## src/rtl/p4_router_port_id_mapper.sv

```systemverilog
// p4_router_port_id_mapper
// Runtime-programmable translation between RTL port indices and P4 port IDs
// carried on VNP4 user metadata {ing_port, egr_spec}.
//   ingress channel: ing_port (RTL index) -> P4 ID, direct lookup
//   egress channel : egr_spec (P4 ID) -> RTL index, search of all enabled
//                    entries, lowest matching index wins
// Each channel is one valid/ready register stage (latency 1, 1 beat/cycle),
// and the two channels never stall each other.
// Optional feature: define P4_ROUTER_PORT_MAP_MISS_CNT_EN to build the
// saturating miss counters; otherwise ing_miss_cnt/egr_miss_cnt read zero.
module p4_router_port_id_mapper #(
  parameter int NUM_PORTS         = 11,
  parameter int ING_PORT_ID_WIDTH = 8,
  parameter int EGR_SPEC_ID_WIDTH = 8,
  parameter int MISS_P4_ID        = 255,
  parameter int MISS_RTL_ID       = 255,
  parameter int CNT_WIDTH         = 16,
  localparam int IDX_WIDTH        = (NUM_PORTS > 1) ? $clog2(NUM_PORTS) : 1,
  localparam int MD_WIDTH         = ING_PORT_ID_WIDTH + EGR_SPEC_ID_WIDTH
) (
  input  logic                         clk,
  input  logic                         sresetn,
  // ingress channel
  input  logic [MD_WIDTH-1:0]          ing_in_md,
  input  logic                         ing_in_valid,
  output logic                         ing_in_ready,
  output logic [MD_WIDTH-1:0]          ing_out_md,
  output logic                         ing_out_valid,
  input  logic                         ing_out_ready,
  output logic                         ing_out_miss,
  // egress channel
  input  logic [MD_WIDTH-1:0]          egr_in_md,
  input  logic                         egr_in_valid,
  output logic                         egr_in_ready,
  output logic [MD_WIDTH-1:0]          egr_out_md,
  output logic                         egr_out_valid,
  input  logic                         egr_out_ready,
  output logic                         egr_out_miss,
  // table configuration
  input  logic                         cfg_wr_en,
  input  logic [IDX_WIDTH-1:0]         cfg_wr_idx,
  input  logic [ING_PORT_ID_WIDTH-1:0] cfg_wr_p4_id,
  input  logic                         cfg_wr_vld,
  // miss statistics
  output logic [CNT_WIDTH-1:0]         ing_miss_cnt,
  output logic [CNT_WIDTH-1:0]         egr_miss_cnt
);

  localparam int CMP_WIDTH = (ING_PORT_ID_WIDTH > EGR_SPEC_ID_WIDTH) ?
                             ING_PORT_ID_WIDTH : EGR_SPEC_ID_WIDTH;

  logic [ING_PORT_ID_WIDTH-1:0] tbl_p4_id [NUM_PORTS];
  logic [NUM_PORTS-1:0]         tbl_vld;

  logic [ING_PORT_ID_WIDTH-1:0] ing_port;
  logic [EGR_SPEC_ID_WIDTH-1:0] ing_egr_spec;
  logic [ING_PORT_ID_WIDTH-1:0] ing_p4_id;
  logic                         ing_miss;
  logic                         ing_load;

  logic [ING_PORT_ID_WIDTH-1:0] egr_ing_port;
  logic [EGR_SPEC_ID_WIDTH-1:0] egr_spec;
  logic [EGR_SPEC_ID_WIDTH-1:0] egr_rtl_idx;
  logic                         egr_miss;
  logic                         egr_load;

  // Translation table: identity map on reset, one entry written per cfg strobe.
  // NOTE: the table is a small flop array rather than a RAM, so it is reset
  // explicitly; sequential state always uses non-blocking '<='.
  always_ff @(posedge clk) begin
    if (!sresetn) begin
      for (int i = 0; i < NUM_PORTS; i++) begin
        tbl_p4_id[i] <= ING_PORT_ID_WIDTH'(i);
        tbl_vld[i]   <= 1'b1;
      end
    end else if (cfg_wr_en) begin
      // an out-of-range index matches no entry and is dropped
      for (int i = 0; i < NUM_PORTS; i++) begin
        if (int'(cfg_wr_idx) == i) begin
          tbl_p4_id[i] <= cfg_wr_p4_id;
          tbl_vld[i]   <= cfg_wr_vld;
        end
      end
    end
  end

  assign ing_port     = ing_in_md[MD_WIDTH-1 -: ING_PORT_ID_WIDTH];
  assign ing_egr_spec = ing_in_md[EGR_SPEC_ID_WIDTH-1:0];
  assign egr_ing_port = egr_in_md[MD_WIDTH-1 -: ING_PORT_ID_WIDTH];
  assign egr_spec     = egr_in_md[EGR_SPEC_ID_WIDTH-1:0];

  // Ingress lookup: index out of range or disabled entry is a miss.
  // NOTE: combinational blocks assign every output a default first, so no
  // latch can be inferred, and use blocking '='.
  always_comb begin
    ing_p4_id = ING_PORT_ID_WIDTH'(MISS_P4_ID);
    ing_miss  = 1'b1;
    for (int i = 0; i < NUM_PORTS; i++) begin
      if (int'(ing_port) == i && tbl_vld[i]) begin
        ing_p4_id = tbl_p4_id[i];
        ing_miss  = 1'b0;
      end
    end
  end

  // Egress reverse lookup: scan high to low so the lowest matching index is
  // the last one written and therefore wins on duplicate P4 IDs.
  always_comb begin
    egr_rtl_idx = EGR_SPEC_ID_WIDTH'(MISS_RTL_ID);
    egr_miss    = 1'b1;
    for (int i = NUM_PORTS - 1; i >= 0; i--) begin
      if (tbl_vld[i] && CMP_WIDTH'(tbl_p4_id[i]) == CMP_WIDTH'(egr_spec)) begin
        egr_rtl_idx = EGR_SPEC_ID_WIDTH'(i);
        egr_miss    = 1'b0;
      end
    end
  end

  assign ing_in_ready = !ing_out_valid || ing_out_ready;
  assign ing_load     = ing_in_valid && ing_in_ready;
  assign egr_in_ready = !egr_out_valid || egr_out_ready;
  assign egr_load     = egr_in_valid && egr_in_ready;

  // Ingress output stage: load on accept, hold while stalled, empty on drain.
  always_ff @(posedge clk) begin
    if (!sresetn) begin
      ing_out_valid <= 1'b0;
      ing_out_md    <= '0;
      ing_out_miss  <= 1'b0;
    end else if (ing_load) begin
      ing_out_valid <= 1'b1;
      ing_out_md    <= {ing_p4_id, ing_egr_spec};
      ing_out_miss  <= ing_miss;
    end else if (ing_out_ready) begin
      ing_out_valid <= 1'b0;
    end
  end

  // Egress output stage: same handshake as ingress, independent of it.
  always_ff @(posedge clk) begin
    if (!sresetn) begin
      egr_out_valid <= 1'b0;
      egr_out_md    <= '0;
      egr_out_miss  <= 1'b0;
    end else if (egr_load) begin
      egr_out_valid <= 1'b1;
      egr_out_md    <= {egr_ing_port, egr_rtl_idx};
      egr_out_miss  <= egr_miss;
    end else if (egr_out_ready) begin
      egr_out_valid <= 1'b0;
    end
  end

`ifdef P4_ROUTER_PORT_MAP_MISS_CNT_EN
  logic [CNT_WIDTH-1:0] ing_cnt_q;
  logic [CNT_WIDTH-1:0] egr_cnt_q;

  // Miss counters: one step per miss beat loaded into the output, stick at all-ones.
  always_ff @(posedge clk) begin
    if (!sresetn) begin
      ing_cnt_q <= '0;
      egr_cnt_q <= '0;
    end else begin
      if (ing_load && ing_miss && ing_cnt_q != '1) begin
        ing_cnt_q <= ing_cnt_q + CNT_WIDTH'(1);
      end
      if (egr_load && egr_miss && egr_cnt_q != '1) begin
        egr_cnt_q <= egr_cnt_q + CNT_WIDTH'(1);
      end
    end
  end

  assign ing_miss_cnt = ing_cnt_q;
  assign egr_miss_cnt = egr_cnt_q;
`else
  assign ing_miss_cnt = '0;
  assign egr_miss_cnt = '0;
`endif

endmodule

```

## config.mk

```make
export PLATFORM = ihp-sg13g2
export DESIGN_NAME = p4_router_port_id_mapper
export DESIGN_NICKNAME = d
export VERILOG_FILES = /design/src/rtl/p4_router_port_id_mapper.sv
export SDC_FILE = /design/constraint.sdc
export NUM_CORES = 1
export LEC_CHECK = 0
export ABC_AREA = 1
export BUFFER_PORTS_ARGS = -buffer_cell sg13g2_buf_4
export CELL_PAD_IN_SITES_DETAIL_PLACEMENT = 1
export CELL_PAD_IN_SITES_GLOBAL_PLACEMENT = 1
export CORE_ASPECT_RATIO = 1.4
export CORE_UTILIZATION = 45
export DETAILED_ROUTE_END_ITERATION = 8
export PLACE_DENSITY = 0.93
export SYNTH_ARGS = -nofsm -noshare
export SYNTH_HDL_FRONTEND = slang
export SYNTH_SLANG_ARGS = --single-unit
```

## constraint.sdc

```tcl
create_clock -name clk -period 1.5 [get_ports clk]
set_input_delay 0.3 -clock clk [delete_from_list [all_inputs] [get_ports clk]]
set_output_delay 0.3 -clock clk [all_outputs]
set_load 0.02 [all_outputs]
```

== After elaboration in Yosys (flattened, before gate mapping) ==
Memory sizes are Yosys's and may differ from the RTL's.
Cells that the tools add are included.
Storage, ports and cells
  word-level logic and storage cells: 207
  output and inout bits: 70
  memory bits (writable): 88
  bits of input ports: 52
  memories kept: 1
  bits in registers: 47
  ROM bits: 0
  latch bits: 0
Operators by class
  reduce and logical (&&, ||, !) cells: 43
  divide/modulo/power cells: 0
  bitwise logic cells: 11
  muxes and demuxes: 104
  multipliers: 0
  equality and inequality tests: 31
  add/subtract/negate cells: 0
  shift-type cells: 0
  order comparisons: 0
Memories
  tbl_p4_id: words 11, width 8, rd ports 11, clocked after Yosys merged registers in 0, write ports 11, RTL line 52  | logic [ING_PORT_ID_WIDTH-1:0] tbl_p4_id [NUM_PORTS];
Operator list (count)
  8-bit two-way mux: 33
  8-bit equality test: 11
  1-bit two-way mux: 71
  8-bit by 4-bit equality test with 1-bit output (second input constant): 4
  4-bit equality test (second input constant): 7
  8-bit by 5-bit equality test with 1-bit output (second input constant): 3
  1-bit logical AND: 24
  2-bit AND reduction: 11
  8-bit by 3-bit equality test with 1-bit output (second input constant): 2
  1-bit bitwise OR: 11
  4-bit by 3-bit equality test with 1-bit output (second input constant): 2
  8-bit by 2-bit equality test with 1-bit output (second input constant): 1
  8-bit zero test: 1
  4-bit by 2-bit equality test with 1-bit output (second input constant): 1
  4-bit zero test: 1
  2-bit nonzero test: 2
  1-bit zero test: 2
  1-bit logical OR: 2

== Longest topological paths before layout ==
Gate-level depths: netlist (run 1).
An unclocked memory read counts as a cell.
  depth after elaboration: 14
  mapped depth: 18
  mapped depth without buffers: 17

== Worst setup path before layout (run 1) ==
No wires, ideal clock.
  path type: input -> register
  start: input egr_in_md[7]
  end: register egr_out_md[0]
  setup time: 0.126 ns
  path buffers: 2
  stages: 15
  arrival time: 1.203 ns
  data required time: 1.374 ns
  setup slack: 0.171 ns
  cell sequence: buf_2 > buf_4 > xor2_1 > nor4_1 > nand2_1 > nand2_1 > nand2_1 > nand2_1 > nand2_1 > nand2_1 > nand2_1 > nand2_1 > nand2_1 > nand2_1 > a21oi_1
On the way
  word-level cells in the longest chain between the ends: 13
  elaborated cells on any way between the ends: 33
  classes of those cells: eq/ne (11); mux (11); reduce/logical (11)
RTL lines
  start: declaration: RTL line 32  | input logic [MD_WIDTH-1:0] egr_in_md,
  8-bit equality test: RTL line 112  | if (tbl_vld[i] && CMP_WIDTH'(tbl_p4_id[i]) == CMP_WIDTH'(egr_spec)) begin
  1-bit logical AND: RTL line 112
  8-bit two-way mux (10 in series): RTL line 112
  8-bit two-way mux (*): RTL line 112
  end signal: assignment: RTL line 147  | egr_out_md <= {egr_ing_port, egr_rtl_idx};
  end: declaration: RTL line 35  | output logic [MD_WIDTH-1:0] egr_out_md,
Every way passes the cells marked *; elsewhere a longest branch is shown, timed or not.
A chain may end at the register's enable or synchronous reset.

==> flow_summary.json, run 1 <==
{
  "tightestPinTransition_ns": 0.3500,
  "ant_nets": 0,
  "cp.arrival_ns": 1.82,
  "path_clk_slew_ns": 0.03,
  "failed_checks": "fanout limit, setup timing",
  "maxSlewViolCount": 0,
  "end_kind": "flop",
  "layout-drive-gt1-share_pct": 19.65,
  "stdcell_area_sq_um": 18760,
  "avgSynthCellArea_sq_um": 14.03,
  "rows": 54,
  "tap_cells": 0,
  "first_pass_iters": 5,
  "cp_common_cell": "nand2_2",
  "die_h_um": 241.7,
  "core_area_sq_um": 30080,
  "via_per_inst": 6.980,
  "ir_drop_v": 0.01083,
  "clkLatencyLatePin_ns": 0.37,
  "grt_max_degree": 17,
  "slowest_delay_ns": 0.22,
  "final_cell_mix": "nand2_1 (165), o21ai_1 (132), tiehi (131), dfrbpq_1 (124), inv_1 (121)",
  "root_buffer": "buf_8",
  "crit_type": "flop to flop",
  "ys_ff_latch": 131,
  "fin_nets": 1425,
  "cp.required_ns": 1.74,
  "gr-total-overflow": 0,
  "drv_fanout": 1,
  "grt_pass1_wl_um": 78130,
  "hpwl_um": 34600,
  "skew_ns": 0.01104,
  "place.gp.congestion": 0.5158,
  "regArea_sq_um": 6430,
  "fin_setup_tns_ns": -0.08173,
  "clk_path_buf_depth": 3,
  "die_area_sq_um": 44150,
  "drt_iter0_drc": 1143,
  "syn_area_sq_um": 13740,
  "numCtsBuffers": 49,
  "powerDensity_nw_per_um2": 555.5,
  "ys_warn_count": 2,
  "numClockSinks": 131,
  "portBuffers": 89,
  "cellLeakagePower_nw": 664.8,
  "hold_class": "input port to flop",
  "outcome": "finished with violations",
  "power_mw": 10.42,
  "drv_cap": 0,
  "num_vias": 9590,
  "path_cells": "nand2b_1 > nand4_1 > nor3_1 > nand3_1 > buf_4 > nand2_1 > nand2_2 > nand2_1 > nand2_2 > nand2_2 > nand2_2 > nand2_1 > nand2_2 > a21oi_2",
  "crit_fanout": 4,
  "fp.dieW_um": 182.7,
  "hold_viol": 0,
  "maxSlewHeadroom_pct": 86.04,
  "dp_slack_ns": -0.2022,
  "antenna_found_initial": 0,
  "max_freq_mhz": 632.2,
  "place_area_sq_um": 16980,
  "wl_per_cell_um": 40.36,
  "tritoncts": "built",
  "fillerInstances": 2091,
  "syn_inst": 979,
  "cp-start-kind": "flop",
  "gr-usage-all-layers_pct": 16.46,
  "cts-htree-levels": 5,
  "worst_slack_ns": -0.08173,
  "critPathSlowestCell": "dfrbpq_2",
  "min_period_ns": 1.582,
  "start_util_pct": 45.66,
  "finalCritPeriodShare_pct": 105.4,
  "pin_count": 122,
  "postCtsHoldBufs": 0,
  "drc": 0,
  "final_common_cell": "nand2_1",
  "postRouteWirelength_um": 55450,
  "setup_viol": 1,
  "antennaDiodeCount": 0,
  "ys_seq_area_share_pct": 46.73,
  "synth_cell_types": 32,
  "grt_pass1_vias": 9015,
  "areaGrowthSynthToFinish_pct": 36.59,
  "fin_util_pct": 62.37,
  "multi_input_area_sq_um": 5988
}
-- cells in the mapped netlist --
| cell type | number | area, sq um |
|---|---|---|
| a21o_1 | 9 | 114.3 |
| a21oi_1 | 80 | 725.8 |
| a21oi_2 | 7 | 101.6 |
| a221oi_1 | 10 | 145.2 |
| a22oi_1 | 45 | 488.2 |
| and2_1 | 3 | 27.22 |
| and3_1 | 2 | 25.40 |
| buf_1 | 55 | 399.2 |
| buf_2 | 7 | 63.50 |
| buf_4 | 6 | 87.09 |
| buf_8 | 4 | 94.35 |
| dfrbpq_1 | 131 | 6418 |
| inv_1 | 124 | 675.0 |
| inv_2 | 9 | 65.32 |
| inv_4 | 4 | 43.55 |
| nand2_1 | 178 | 1292 |
| nand2_2 | 5 | 54.43 |
| nand2b_1 | 9 | 81.65 |
| nand3_1 | 15 | 136.1 |
| nand4_1 | 10 | 108.9 |
| nor2_1 | 53 | 384.7 |
| nor2_2 | 7 | 76.20 |
| nor2b_1 | 6 | 54.43 |
| nor3_1 | 17 | 154.2 |
| nor3_2 | 5 | 81.65 |
| nor4_1 | 6 | 65.32 |
| nor4_2 | 1 | 21.77 |
| o21ai_1 | 132 | 1198 |
| tiehi | 1 | 7.258 |
| tielo | 1 | 7.258 |
| xnor2_1 | 22 | 319.3 |
| xor2_1 | 15 | 217.7 |
-- layer usage --
metal   part of all wire (%)  track usage [%]  wire [um]
Metal5                  0.14                0         78
Metal3                    35            19.89      19610
Metal2                    47            42.90      25870
Metal4                    18            6.533       9894
-- per-stage QoR --
stage          hold slack, ns  std cells
2_1_floorplan          0.2679       1140
3_3_place_gp           0.2773       1309
3_5_place_dp           0.2831       1309
4_1_cts                0.1148       1362
5_1_grt               0.09242       1374
6_report               0.1250       1374
-- sequential cells by signal, summed over array words and instances (netlist names) --
register and count:
tbl_vld 11, egr_out_valid 1, ing_out_miss 1, ing_out_md 16, ing_out_valid 1, egr_out_md 13
tbl_p4_id 88
-- where the power goes --
| part | total [mW] | switching [mW] | internal, mW |
|---|---|---|---|
| combinational | 0.905 | 0.591 | 0.314 |
| clock | 4.69 | 1.52 | 3.17 |
| sequential | 4.83 | 0.0674 | 4.76 |
| total | 10.4 | 2.18 | 8.24 |
-- final cells by class --
class	count	area share, %
Inverter	137	4.294
Tie cell	163	6.306
Clock inverter	3	0.08704
Multi-Input combinational cell	637	31.91
Sequential cell	131	34.27
Clock buffer	49	8.017
Timing Repair Buffer	254	15.11
-- cell families after synthesis --
group,after synthesis,synth area share (%)
DFF,131,46.73
xor gates and xnor gates,37,3.911
and+or+nand+nor,317,18.67
buffers and inverters,209,10.40
other,2,0.1057
AOI/OAI and AO/OA,283,20.19
-- path summary, 6_finish.rpt --
| path | startpoint | to | slack [ns] | cells after the start |
|---|---|---|---|---|
| setup / recovery | tbl_p4_id[0][60] | egr_out_md[0] | -0.08 | 14 |
| hold / removal | cfg_wr_p4_id[5] | tbl_p4_id[0][21] | 0.13 | 3 |
| setup reg to reg | tbl_p4_id[0][60] | egr_out_md[0] | -0.08 | 14 |
| hold reg to reg | tbl_p4_id[0][32] | tbl_p4_id[0][32] | 0.29 | 2 |
-- worst max-delay path, delay by kind of cell (launching register included) --
family | cells | cell delay, ns
AND/OR/NAND/NOR | 12 | 1.03
AO/OA/AOI/OAI | 1 | 0.07
buffers and inverters | 1 | 0.13
flip-flops | 1 | 0.22
-- repair_timing --
action,in CTS,in global routing
gates resized for setup,2,45
pin swaps,0,20
hold endpoints to repair,0,0
setup endpoints to repair,1,12
setup buffers,1,12
(Power assumes the default switching activity.)
==> run 2, diff against run 1 <==
==> constraint.sdc (replaced) <==
create_clock -name clk -period 1.5 [get_ports clk]
set_input_delay 0.45 -clock clk [delete_from_list [all_inputs] [get_ports clk]]
set_output_delay 0.45 -clock clk [all_outputs]
set_load 0.02 [all_outputs]
==> flow_summary.json, run 2 (synthesis results as in run 1) <==
{
  "setup_viol": 10,
  "cts-htree-levels": 5,
  "hold_viol": 0,
  "root_buffer": "buf_8",
  "fp.dieW_um": 182.7,
  "tritoncts": "built",
  "grt_pass1_wl_um": 76020,
  "worst_slack_ns": -0.1299,
  "outcome": "finished with violations",
  "path_clk_slew_ns": 0.03,
  "rsz0062_at_grt": "yes",
  "dp_slack_ns": -0.3354,
  "worstSetupEndpoint": "egr_out_md[7]",
  "crit_start": "egr_in_md[5]",
  "drt_iter0_drc": 1330,
  "areaGrowthSynthToFinish_pct": 39.50,
  "failed_checks": "fanout limit, setup timing",
  "first_pass_iters": 5,
  "fin_setup_tns_ns": -0.7207,
  "via_per_inst": 7.230,
  "skew_ns": 0.02546,
  "stdcell_area_sq_um": 19160,
  "finalCritPeriodShare_pct": 108.7,
  "final_common_cell": "nand2_1",
  "dr_wl_metal4_um": 13080,
  "metal2Wirelength_um": 26790,
  "start_util_pct": 45.66,
  "clk_path_buf_depth": 3,
  "antennaDiodeCount": 0,
  "grt_pass1_vias": 8929,
  "maxSlewViolCount": 0,
  "crit_type": "input port to flop",
  "wl_per_cell_um": 43.74,
  "grt_max_degree": 17,
  "num_vias": 10086,
  "numCtsBuffers": 49,
  "cp.arrival_ns": 1.88,
  "core_area_sq_um": 30080,
  "tap_cells": 0,
  "numClockSinks": 131,
  "ir_drop_v": 0.01669,
  "crit_fanout": 7,
  "top_regs": "tbl_p4_id x88, ing_out_md x16, egr_out_md x13",
  "place.gp.congestion": 0.5125,
  "cellLeakagePower_nw": 649.4,
  "fin_nets": 1446,
  "end_kind": "flop",
  "power_mw": 10.49,
  "routed-wl-metal3_um": 20810,
  "hpwl_um": 34290,
  "final_cell_mix": "nand2_1 (158), o21ai_1 (132), tiehi (131), dfrbpq_1 (126), buf_1 (117)",
  "gr-total-overflow": 0,
  "powerDensity_nw_per_um2": 547.3,
  "cp.required_ns": 1.75,
  "rrSetupSlack_ns": -0.12,
  "drv_fanout": 1,
  "postRouteWirelength_um": 61010,
  "place_area_sq_um": 17080,
  "portBuffers": 89,
  "pin_count": 122,
  "gr-usage-all-layers_pct": 15.95,
  "postCtsHoldBufs": 0,
  "drc": 0,
  "reg2reg_to": "egr_out_md[7]",
  "die_area_sq_um": 44150,
  "cp-start-kind": "input port",
  "reg2regPathDepth": 12,
  "maxSlewHeadroom_pct": 85.44,
  "r2r-start": "tbl_p4_id[0][55]",
  "layout-drive-gt1-share_pct": 22.01,
  "min_period_ns": 1.630,
  "largest_reg_flops": 88,
  "hold_class": "input port to flop",
  "clkLatencyLatePin_ns": 0.39,
  "ant_nets": 0,
  "tightestPinTransition_ns": 0.3651,
  "antenna_found_initial": 0,
  "regMostFlops": "tbl_p4_id",
  "max_freq_mhz": 613.5,
  "drv_cap": 0,
  "rows": 54,
  "die_h_um": 241.7
}
==> run 2: per-stage QoR <==
stage | hold slack [ns] | std cells | util (%)
after detailed placement | 0.2849 | 1320 | 56.78
after global placement | 0.2785 | 1320 | 56.78
after CTS | 0.2371 | 1376 | 61.99
after floorplan | 0.2679 | 1140 | -
final | 0.2664 | 1395 | 63.70
after global routing | 0.2196 | 1395 | 63.70
==> run 2: critical path, stage by stage <==
cell and delay, ns:
buf_4 0.12, buf_2 0.17, xnor2_1 0.15, nand4_1 0.23, a221oi_1 0.17, nand2b_1 0.15, nand2_1 0.12, nor2b_2 0.06
and2_1 0.09, nand2_1 0.06, a21oi_1 0.10
==> run 2: per-layer routing <==
layer	track usage [%]	vias up	part of all wire (%)
Metal4	5.821	64	21
Metal2	42.39	4839	44
Metal3	19.05	1196	34
Metal1	-	3987	-
Metal5	0	-	0.53
==> run 2: worst min-delay path by stage <==
stage                          startpoint               end  depth (start not counted)
after floorplan           tbl_p4_id[0][0]   tbl_p4_id[0][0]                          2
after global placement     egr_out_md[15]    egr_out_md[15]                          2
after detailed placement    egr_out_md[9]     egr_out_md[9]                          2
after CTS                 cfg_wr_p4_id[0]  tbl_p4_id[0][48]                          3
after global routing      cfg_wr_p4_id[7]  tbl_p4_id[0][15]                          3
final                     cfg_wr_p4_id[7]  tbl_p4_id[0][15]                          3
==> run 2: area by class of cell <==
class                   count  area, sq um
clock buffers              49         1504
repair buffers            275         3128
flip-flops and latches    131         6427
tie cells                 163         1183
inverters                 137        814.7
fillers                  2037        10920
multi-input cells         637         6087
clock inverters             3        16.33
==> run 2: repair_timing <==
item	4_1_cts	5_1_grt
setup endpoints to repair	5	13
setup buffers	4	19
resized for setup	4	78
endpoints found under the hold margin	0	0
pin swaps	5	26
==> run 2: report_power, final <==
| group | total (mW) | internal [mW] | switching, mW |
|---|---|---|---|
| Clock | 4.69 | 3.17 | 1.52 |
| Sequential | 4.83 | 4.76 | 0.0722 |
| Combinational | 0.966 | 0.336 | 0.630 |
